$ cat src/rtl/regfile_burst_reader_if.sv
// Bus bundle for the register-file burst reader: single-cycle write port plus
// a valid/ready burst read request and response stream.
interface regfile_burst_reader_if #(
    parameter int WIDTH = 32,
    parameter int AW    = 5
);
    logic             we;
    logic [AW-1:0]    waddr;
    logic [WIDTH-1:0] data;

    logic             req_valid;
    logic             req_ready;
    logic [AW-1:0]    req_addr;
    logic [AW-1:0]    req_len;

    logic             rsp_valid;
    logic             rsp_ready;
    logic [AW-1:0]    rsp_addr;
    logic [WIDTH-1:0] rsp_data;
    logic             rsp_last;
    logic             busy;

    modport master (
        output we, waddr, data,
        output req_valid, req_addr, req_len,
        output rsp_ready,
        input  req_ready, rsp_valid, rsp_addr, rsp_data, rsp_last, busy
    );

    modport slave (
        input  we, waddr, data,
        input  req_valid, req_addr, req_len,
        input  rsp_ready,
        output req_ready, rsp_valid, rsp_addr, rsp_data, rsp_last, busy
    );
endinterface

$ cat src/rtl/regfile_burst_reader.sv
// 32x32 register array with a back-pressured burst read port; every response
// field comes straight from a register so no combinational read path escapes.
module regfile_burst_reader #(
    parameter int WIDTH = 32,
    parameter int DEPTH = 32,
    parameter int AW    = 5
) (
    input  logic                    clk,
    input  logic                    rst,
    regfile_burst_reader_if.slave   bus
);

    localparam logic [0:0]    ST_IDLE   = 1'b0;
    localparam logic [0:0]    ST_STREAM = 1'b1;
    localparam logic [AW-1:0] ADDR_ZERO = {AW{1'b0}};
    localparam logic [AW-1:0] ADDR_ONE  = {{(AW-1){1'b0}}, 1'b1};

    logic [WIDTH-1:0] regs_r [DEPTH];

    logic [0:0]       state_r, state_s;
    logic [AW-1:0]    len_r, len_s;
    logic [AW-1:0]    idx_r, idx_s;
    logic             rsp_valid_r, rsp_valid_s;
    logic             rsp_last_r, rsp_last_s;
    logic [AW-1:0]    rsp_addr_r, rsp_addr_s;
    logic [WIDTH-1:0] rsp_data_r, rsp_data_s;
    logic [AW-1:0]    next_addr_s;

    // Value a beat takes when loaded: a same-edge write wins over the stored
    // word, and address 0 is hard-wired to zero.
    function automatic logic [WIDTH-1:0] beat_value(
        input logic [AW-1:0]    addr,
        input logic [WIDTH-1:0] stored,
        input logic             wr_en,
        input logic [AW-1:0]    wr_addr,
        input logic [WIDTH-1:0] wr_data
    );
        logic [WIDTH-1:0] value;
        if (addr == ADDR_ZERO) begin
            value = {WIDTH{1'b0}};
        end else if (wr_en && (wr_addr == addr)) begin
            value = wr_data;
        end else begin
            value = stored;
        end
        return value;
    endfunction

    // Register array write port; entry 0 is never written.
    always_ff @(posedge clk or posedge rst) begin
        if (rst) begin
            for (int i = 0; i < DEPTH; i++) begin
                regs_r[i] <= {WIDTH{1'b0}};
            end
        end else if (bus.we && (bus.waddr != ADDR_ZERO)) begin
            regs_r[bus.waddr] <= bus.data;
        end else begin
            regs_r <= regs_r;
        end
    end

    // Burst FSM next-state and response-load logic.
    always_comb begin
        state_s     = state_r;
        len_s       = len_r;
        idx_s       = idx_r;
        rsp_valid_s = rsp_valid_r;
        rsp_last_s  = rsp_last_r;
        rsp_addr_s  = rsp_addr_r;
        rsp_data_s  = rsp_data_r;
        next_addr_s = rsp_addr_r + ADDR_ONE;

        case (state_r)
            ST_IDLE: begin
                if (bus.req_valid) begin
                    state_s     = ST_STREAM;
                    len_s       = bus.req_len;
                    idx_s       = ADDR_ZERO;
                    rsp_valid_s = 1'b1;
                    rsp_last_s  = (bus.req_len == ADDR_ZERO);
                    rsp_addr_s  = bus.req_addr;
                    rsp_data_s  = beat_value(bus.req_addr, regs_r[bus.req_addr],
                                             bus.we, bus.waddr, bus.data);
                end else begin
                    state_s = ST_IDLE;
                end
            end
            ST_STREAM: begin
                if (rsp_valid_r && bus.rsp_ready) begin
                    if (rsp_last_r) begin
                        state_s     = ST_IDLE;
                        rsp_valid_s = 1'b0;
                        rsp_last_s  = 1'b0;
                    end else begin
                        // Address wraps modulo DEPTH through the AW-bit add.
                        idx_s       = idx_r + ADDR_ONE;
                        rsp_addr_s  = next_addr_s;
                        rsp_last_s  = ((idx_r + ADDR_ONE) == len_r);
                        rsp_data_s  = beat_value(next_addr_s, regs_r[next_addr_s],
                                                 bus.we, bus.waddr, bus.data);
                    end
                end else begin
                    state_s = ST_STREAM;
                end
            end
            default: begin
                state_s     = ST_IDLE;
                rsp_valid_s = 1'b0;
                rsp_last_s  = 1'b0;
            end
        endcase
    end

    // FSM and response registers; reset aborts any burst in flight.
    always_ff @(posedge clk or posedge rst) begin
        if (rst) begin
            state_r     <= ST_IDLE;
            len_r       <= ADDR_ZERO;
            idx_r       <= ADDR_ZERO;
            rsp_valid_r <= 1'b0;
            rsp_last_r  <= 1'b0;
            rsp_addr_r  <= ADDR_ZERO;
            rsp_data_r  <= {WIDTH{1'b0}};
        end else begin
            state_r     <= state_s;
            len_r       <= len_s;
            idx_r       <= idx_s;
            rsp_valid_r <= rsp_valid_s;
            rsp_last_r  <= rsp_last_s;
            rsp_addr_r  <= rsp_addr_s;
            rsp_data_r  <= rsp_data_s;
        end
    end

    assign bus.req_ready = (state_r == ST_IDLE);
    assign bus.busy      = (state_r == ST_STREAM);
    assign bus.rsp_valid = rsp_valid_r;
    assign bus.rsp_last  = rsp_last_r;
    assign bus.rsp_addr  = rsp_addr_r;
    assign bus.rsp_data  = rsp_data_r;

endmodule

$ cat src/flat_wrapper.sv
// flat-port wrapper written by rule: the top's interface ports become plain ports
module regfile_burst_reader_flat 
#(
    parameter int WIDTH = 32,
    parameter int DEPTH = 32,
    parameter int AW    = 5
)
  (clk, rst, bus_we, bus_waddr, bus_data, bus_req_valid, bus_req_addr, bus_req_len, bus_rsp_ready, bus_req_ready, bus_rsp_valid, bus_rsp_addr, bus_rsp_data, bus_rsp_last, bus_busy);
  regfile_burst_reader_if #(.WIDTH(WIDTH), .AW(AW)) bus_i ();
  input  logic clk;
  input  logic rst;
  input wire logic [$bits(bus_i.we)-1:0] bus_we;
  input wire logic [$bits(bus_i.waddr)-1:0] bus_waddr;
  input wire logic [$bits(bus_i.data)-1:0] bus_data;
  input wire logic [$bits(bus_i.req_valid)-1:0] bus_req_valid;
  input wire logic [$bits(bus_i.req_addr)-1:0] bus_req_addr;
  input wire logic [$bits(bus_i.req_len)-1:0] bus_req_len;
  input wire logic [$bits(bus_i.rsp_ready)-1:0] bus_rsp_ready;
  output wire logic [$bits(bus_i.req_ready)-1:0] bus_req_ready;
  output wire logic [$bits(bus_i.rsp_valid)-1:0] bus_rsp_valid;
  output wire logic [$bits(bus_i.rsp_addr)-1:0] bus_rsp_addr;
  output wire logic [$bits(bus_i.rsp_data)-1:0] bus_rsp_data;
  output wire logic [$bits(bus_i.rsp_last)-1:0] bus_rsp_last;
  output wire logic [$bits(bus_i.busy)-1:0] bus_busy;
  assign bus_i.we = bus_we;
  assign bus_i.waddr = bus_waddr;
  assign bus_i.data = bus_data;
  assign bus_i.req_valid = bus_req_valid;
  assign bus_i.req_addr = bus_req_addr;
  assign bus_i.req_len = bus_req_len;
  assign bus_i.rsp_ready = bus_rsp_ready;
  assign bus_req_ready = bus_i.req_ready;
  assign bus_rsp_valid = bus_i.rsp_valid;
  assign bus_rsp_addr = bus_i.rsp_addr;
  assign bus_rsp_data = bus_i.rsp_data;
  assign bus_rsp_last = bus_i.rsp_last;
  assign bus_busy = bus_i.busy;
  regfile_burst_reader #(.WIDTH(WIDTH), .DEPTH(DEPTH), .AW(AW)) u_core (.clk(clk), .rst(rst), .bus(bus_i));
endmodule
$ cat config.mk
export PLATFORM = asap7
export DESIGN_NAME = regfile_burst_reader_flat
export DESIGN_NICKNAME = d
export VERILOG_FILES = /design/src/rtl/regfile_burst_reader_if.sv /design/src/rtl/regfile_burst_reader.sv /design/src/flat_wrapper.sv
export SDC_FILE = /design/constraint.sdc
export NUM_CORES = 2
export LEC_CHECK = 0
export BUFFER_PORTS_ARGS = -buffer_cell BUFx2_ASAP7_75t_R
export CAP_MARGIN = 10
export CORE_MARGIN = 0.5
export CORE_UTILIZATION = 58
export CORNER = BC
export CTS_BUF_LIST = BUFx16f_ASAP7_75t_R
export DETAILED_ROUTE_END_ITERATION = 10
export HOLD_SLACK_MARGIN = 8.0
export MAX_ROUTING_LAYER = M5
export PLACE_DENSITY = 0.79
export SKIP_CTS_REPAIR_TIMING = 1
export SLEW_MARGIN = 10
export SYNTH_ARGS = -nofsm -noshare
export SYNTH_HDL_FRONTEND = slang
export SYNTH_SLANG_ARGS = --single-unit
$ cat constraint.sdc
# times in ps, capacitances in fF
create_clock -name clk -period 2010 [get_ports clk]
set_clock_uncertainty 10 [all_clocks]
set_input_delay 201 -clock clk [delete_from_list [all_inputs] [get_ports clk]]
set_output_delay 201 -clock clk [all_outputs]
set_load 5 [all_outputs]
After elaboration in Yosys (flattened, before gate mapping):

Cells that the tools add are included.

* multiplexer cells: 37
* divide/modulo/power cells: 0
* equality and inequality tests: 7
* bitwise logic cells: 4
* reduce and logical (&&, ||, !) cells: 13
* order comparisons: 4
* $mul: 0
* $add $sub $neg: 2
* shift-type cells: 0

Operators with widths (number)
* 1024-bit bitwise mux: 1
* 32-bit two-way mux: 12
* 32-bit binary-select mux with 5-bit select: 2
* 32-bit demux with 5-bit select: 1
* 32-bit case mux with 2 select lines: 1
* 5-bit two-way mux: 6
* 5-bit case mux with 2 select lines: 2
* 6-bit >= comparator (second input constant): 3
* 5-bit NOT with 6-bit output: 3
* 5-bit equality test: 3
* 5-bit zero test: 3
* 5-bit by 1-bit adder with 5-bit output (second input constant): 2
* 1-bit two-way mux: 9
* 2-bit != test (second input constant): 4
* 6-bit by 1-bit less-than comparator with 1-bit output (second input constant): 1
* 1-bit case mux with 2 select lines: 3
* 3-bit AND reduction: 2
* 1-bit logical AND: 5
* 5-bit nonzero test: 1
* 2-bit AND reduction: 2
* 1-bit NOT: 1

* input bits: 52
* memory bits (writable): 0
* ROM bits: 0
* output and inout port bits: 41
* memories kept: 0
* bits in latches: 0
* register bits after elaboration: 1074
* word-level logic and storage cells: 106

Depth between registers and ports, before layout:

* word-level depth: 10
* depth in mapped cells: 11
* depth with buffers taken out: 7

Worst setup path after synthesis:

OpenSTA, ideal clock, no wires.

* path kind: input-to-reg
* from: input bus_req_addr[0]
* to: register u_core.rsp_data_r[0], in the netlist u_core.bus.rsp_data[0]
* path slack: 1584.7 ps
* stages on the path: 11
* path buffers: 4
* data required time: 1993.6 ps
* setup time: 6.4 ps
* arrival: 408.8 ps
* cell sequence: BUFx2 INVx1 BUFx2 BUFx2 BUFx2 NAND2x1 OA211x2 OR4x1 AO21x1 AOI21x1 OAI21x1

* longest elaborated chain between the ends: 8
* elaborated cells between the ends (all ways): 11
* classes of those cells: 1 x eq/ne; 7 x mux; 1 x bitwise; 2 x reduce/logical

RTL lines
* start, declared: line flat_wrapper.sv:16 `input wire logic [$bits(bus_i.req_addr)-1:0] bus_req_addr;`
* 5-bit NOT with 6-bit output (not written as such): line regfile_burst_reader.sv:82 `rsp_data_s = beat_value(bus.req_addr, regs_r[bus.req_addr],`
* 32-bit binary-select mux with 5-bit select: line regfile_burst_reader.sv:82
* 32-bit two-way mux (not written as such) (2 in series): line regfile_burst_reader.sv:82
* 32-bit two-way mux: line regfile_burst_reader.sv:41 `end else if (wr_en && (wr_addr == addr)) begin`
* 32-bit two-way mux *: line regfile_burst_reader.sv:39 `if (addr == ADDR_ZERO) begin`
* 32-bit two-way mux *: line regfile_burst_reader.sv:75 `if (bus.req_valid) begin`
* 32-bit case mux with 2 select lines *: line regfile_burst_reader.sv:73 `case (state_r)`
* end signal, assigned: line regfile_burst_reader.sv:123 `rsp_data_r <= {WIDTH{1'b0}};`
* end signal, assigned: line regfile_burst_reader.sv:131 `rsp_data_r <= rsp_data_s;`
* end, declared: line regfile_burst_reader.sv:26 `logic [WIDTH-1:0] rsp_data_r, rsp_data_s;`

Mark *: on every way between the ends. The rest lies on a longest branch, timed or not. The select of a mux whose other input is x is not followed.
A chain may end at the register's enable or synchronous reset.

Worst setup path in the final report:

* from: register u_core.rsp_addr_r[0], in the netlist u_core.bus.rsp_addr[0]
* to: output bus_rsp_addr[0]

RTL lines
* start, declared: line regfile_burst_reader.sv:25 `logic [AW-1:0] rsp_addr_r, rsp_addr_s;`
* start signal, assigned: line regfile_burst_reader.sv:130 `rsp_addr_r <= rsp_addr_s;`
* end, declared: line flat_wrapper.sv:21 `output wire logic [$bits(bus_i.rsp_addr)-1:0] bus_rsp_addr;`

No word-level cell between the ends.

==> results.yml <==
detailed_routing:
  first_pass_iters: 5
  routed_via_density: 9.53
  wl_per_cell_microns: 3.62
  drc: 0
  num_vias: 80700
  ant_nets: 0
  routed_wl_mm: 30.6
  drt-initial-drc-count: 3083
pwr:
  cellLeakagePower_nw: 507
  power_density_nw_per_um2: 3360
  vdd_drop_max_mv: 2.26
setup_path:
  ff2ff_path_depth: 8
  path_max_fanout: 96
  critPathKind: "flop to output pin"
  critical_path.cell_chain: "INVx3 > BUFx6f > BUFx3 > BUFx2"
  critPathLaunchType: "flop"
  reg2reg_slack_ps: 1376
  cpMaxStageDelayCell: "DFFASRHQNx1"
  cp_slowest_stage_delay_ps: 82
  r2r-start: "u_core.bus.rsp_addr[1]"
  required_ps: 1799
  end_kind: "output pin"
  worstPathArrival_ps: 489
  r2r_end: "u_core.bus.rsp_data[2]"
floorplanning:
  core_sq_um: 1670
  start_util: 0.585
  num_rows: 151
  die_width_microns: 42.0
  die_h_microns: 42.0
  io-pin-count: 93
  dieArea_sq_um: 1770
worst_hold_path:
  hold_depth: 1
  min-delay-path-class: "flop to flop"
  min_to: "u_core.idx_r[4]"
  min-delay-start: "u_core.idx_r[4]"
sta:
  fmax_mhz: 1430
  worst_slew_pin_slew_ps: 340
  setup_viol_count_final: 0
  setup_tns_ps: 0
  hold_viol: 0
  rsz0062_at_grt: "no"
  slew_violations: 96
  slew_headroom: -0.0611
  period_needed_ps: 700
  fin_crit_sh: 0.348
yosys:
  syn_inst: 7557
  synth_area_per_cell_sq_um: 0.129
  synth_area_sq_um: 977
  yosysWarningCount: 1
  yosysSeqAreaShare: 0.404
  ys_types: 32
  ys_seq_elements: 1042
placement:
  dp_hpwl_mm: 16.2
  io_buffers: 92
  gp_congestion: 0.654
layout:
  postLayoutCoreUtil: 0.608
  nFillCells: 8689
  drive_gt1_frac: 0.308
  nets: 8096
  antenna_cells: 0
  syn2layout_area_growth_pct: 3.98
status:
  status: "finished with violations"
  violations: "slew limit"
clocking:
  cts_tree: "built"
  cts.htree.levels: 2
  clk_pin_slew_ps: 14
  cts_root_buffer: "BUFx16f"
  numCtsBuffers: 56
  clock_latency_ps: 75
  cts.sinks: 1042
  clock_path_buffers: 3
job:
  maxCapViolCount: 0
global_route:
  gr-usage-all-layers: 0.263
  overflow: 0
  grt_pass1_vias: 67500
  grt_first_pass_wirelength_mm: 43.4
  grt_max_degree: 146
## sequential cells by signal, indices dropped and copies added (netlist names)
| signal | cells |
|---|---|
| u_core.bus.rsp_last | 1 |
| u_core.bus.rsp_data | 32 |
| u_core.regs_r | 992 |
| u_core.idx_r | 5 |
| u_core.bus.rsp_addr | 5 |
| u_core.bus.busy | 1 |
| u_core.len_r | 5 |
| u_core.bus.rsp_valid | 1 |
## through the flow
stage	setup WS (ps)	total power [mW]	hold WS [ps]	instance area (sq um)	cells
after CTS	1341	3.36	31.9	1020	8467
after floorplan	788	2.62	28.8	1020	8598
after global routing	1323	3.47	32.3	1020	8468
after global placement	1352	2.78	29.8	993	8362
after detailed placement	1351	2.80	31.8	993	8363
final	1310	3.41	32.0	1020	8468
## layout by cell type (no fill, tap or decap), types with 2 or more instances in the layout
cell | Yosys | routed
OR2x2 | 10 | 10
INVx3 | 0 | 13
OA211x2 | 859 | 859
NAND2x1 | 1214 | 1200
AO33x2 | 36 | 36
AND2x2 | 13 | 13
DFFASRHQNx1 | 1042 | 1042
OAI21x1 | 13 | 13
NOR2x1 | 89 | 89
OR4x1 | 86 | 86
OAI22x1 | 3 | 3
BUFx3 | 16 | 80
AND3x1 | 17 | 7
OR3x1 | 260 | 260
AOI22x1 | 5 | 5
BUFx16f | 0 | 58
AOI21x1 | 43 | 43
AO21x1 | 911 | 911
NAND2x2 | 0 | 14
AND3x4 | 0 | 2
OA21x2 | 1220 | 1220
INVx2 | 0 | 22
INVx1 | 762 | 756
BUFx6f | 0 | 24
XOR2x2 | 4 | 4
BUFx2 | 794 | 90
AND3x2 | 0 | 8
TIEHIx1 | 1 | 1042
INVx5 | 0 | 7
INVx4 | 0 | 8
AO221x1 | 104 | 104
AO32x1 | 17 | 17
AND4x1 | 16 | 15
XNOR2x2 | 14 | 14
AND5x1 | 2 | 2
## worst max-delay path by stage
stage / slack [ps] / start / to / cells after the start
floorplan: 788 / rst / u_core.bus.busy / 1
global placement: 1352 / bus_req_addr[1] / u_core.bus.rsp_data[20] / 11
detailed placement: 1351 / bus_req_addr[1] / u_core.bus.rsp_data[20] / 11
CTS: 1341 / u_core.bus.rsp_addr[0] / bus_rsp_addr[0] / 4
global route: 1323 / u_core.bus.rsp_addr[0] / bus_rsp_addr[0] / 4
finish: 1310 / u_core.bus.rsp_addr[0] / bus_rsp_addr[0] / 4
## kinds of logic after synthesis
| group | share of synthesized area |
|---|---|
| compound gates | 0.343 |
| other cells | 0.0000448 |
| buf+inv | 0.0948 |
| xor+xnor | 0.00313 |
| flops | 0.404 |
| simple gates | 0.155 |
## per-layer routing
layer  share of wire  GRT usage  wire [microns]  up-vias
M2              0.27      0.479            8400    43800
M4              0.21     0.0601            6380      815
M5             0.031     0.0348             951        0
M6                 0          -               0        0
M7                 0          -               0        -
M1                 -          -               -    26000
M3              0.49      0.418           14900    10000
## cell usage after synthesis
cell | number | area share
AOI21x1 | 43 | 0.0051
OAI21x1 | 13 | 0.0016
OAI22x1 | 3 | 0.00045
AO22x1 | 1 | 0.00013
XNOR2x2 | 14 | 0.0023
OA21x2 | 1220 | 0.13
AO221x1 | 104 | 0.016
XNOR2x1 | 1 | 0.00018
DFFASRHQNx1 | 1042 | 0.40
AO222x2 | 1 | 0.00018
OA31x2 | 1 | 0.00022
AND2x2 | 13 | 0.0012
XOR2x2 | 4 | 0.00066
NAND2x1 | 1214 | 0.11
OA211x2 | 859 | 0.10
INVx1 | 762 | 0.034
OR3x1 | 260 | 0.023
BUFx3 | 16 | 0.0014
AND5x1 | 2 | 0.00024
TIEHIx1 | 1 | 0.000045
OR5x1 | 1 | 0.00012
AND3x1 | 17 | 0.0015
AO32x1 | 17 | 0.0020
OR2x2 | 10 | 0.00090
AO33x2 | 36 | 0.0054
AO21x1 | 911 | 0.082
NOR2x1 | 89 | 0.0080
AND4x1 | 16 | 0.0017
OR4x1 | 86 | 0.0090
AOI22x1 | 5 | 0.00075
NOR3x1 | 1 | 0.00016
BUFx2 | 794 | 0.059
## layout make-up
class / instances / area (sq um) / area share
Clock inverter: 48 / 4.26 / 0.00419
Sequential cell: 1042 / 395 / 0.389
Tap cell: 378 / 11.0 / 0.0109
Multi-Input combinational cell: 4942 / 490 / 0.483
Tie cell: 1042 / 45.6 / 0.0449
Inverter: 762 / 33.5 / 0.0330
Clock buffer: 56 / 18.0 / 0.0177
Timing Repair Buffer: 198 / 18.0 / 0.0177
## where the power goes
part           switching, mW  leakage [nW]  internal [mW]
clock network          0.306          21.1          0.269
registers              0.146           125          0.963
logic                  0.827           361          0.898
total                   1.28           507           2.13
## critical path, delay by kind of cell, from the launching register on
family,cells,cell delay [ps]
DFF,1,82
buffers and inverters,4,216
Note: power is estimated with default switching activity, not from simulation.
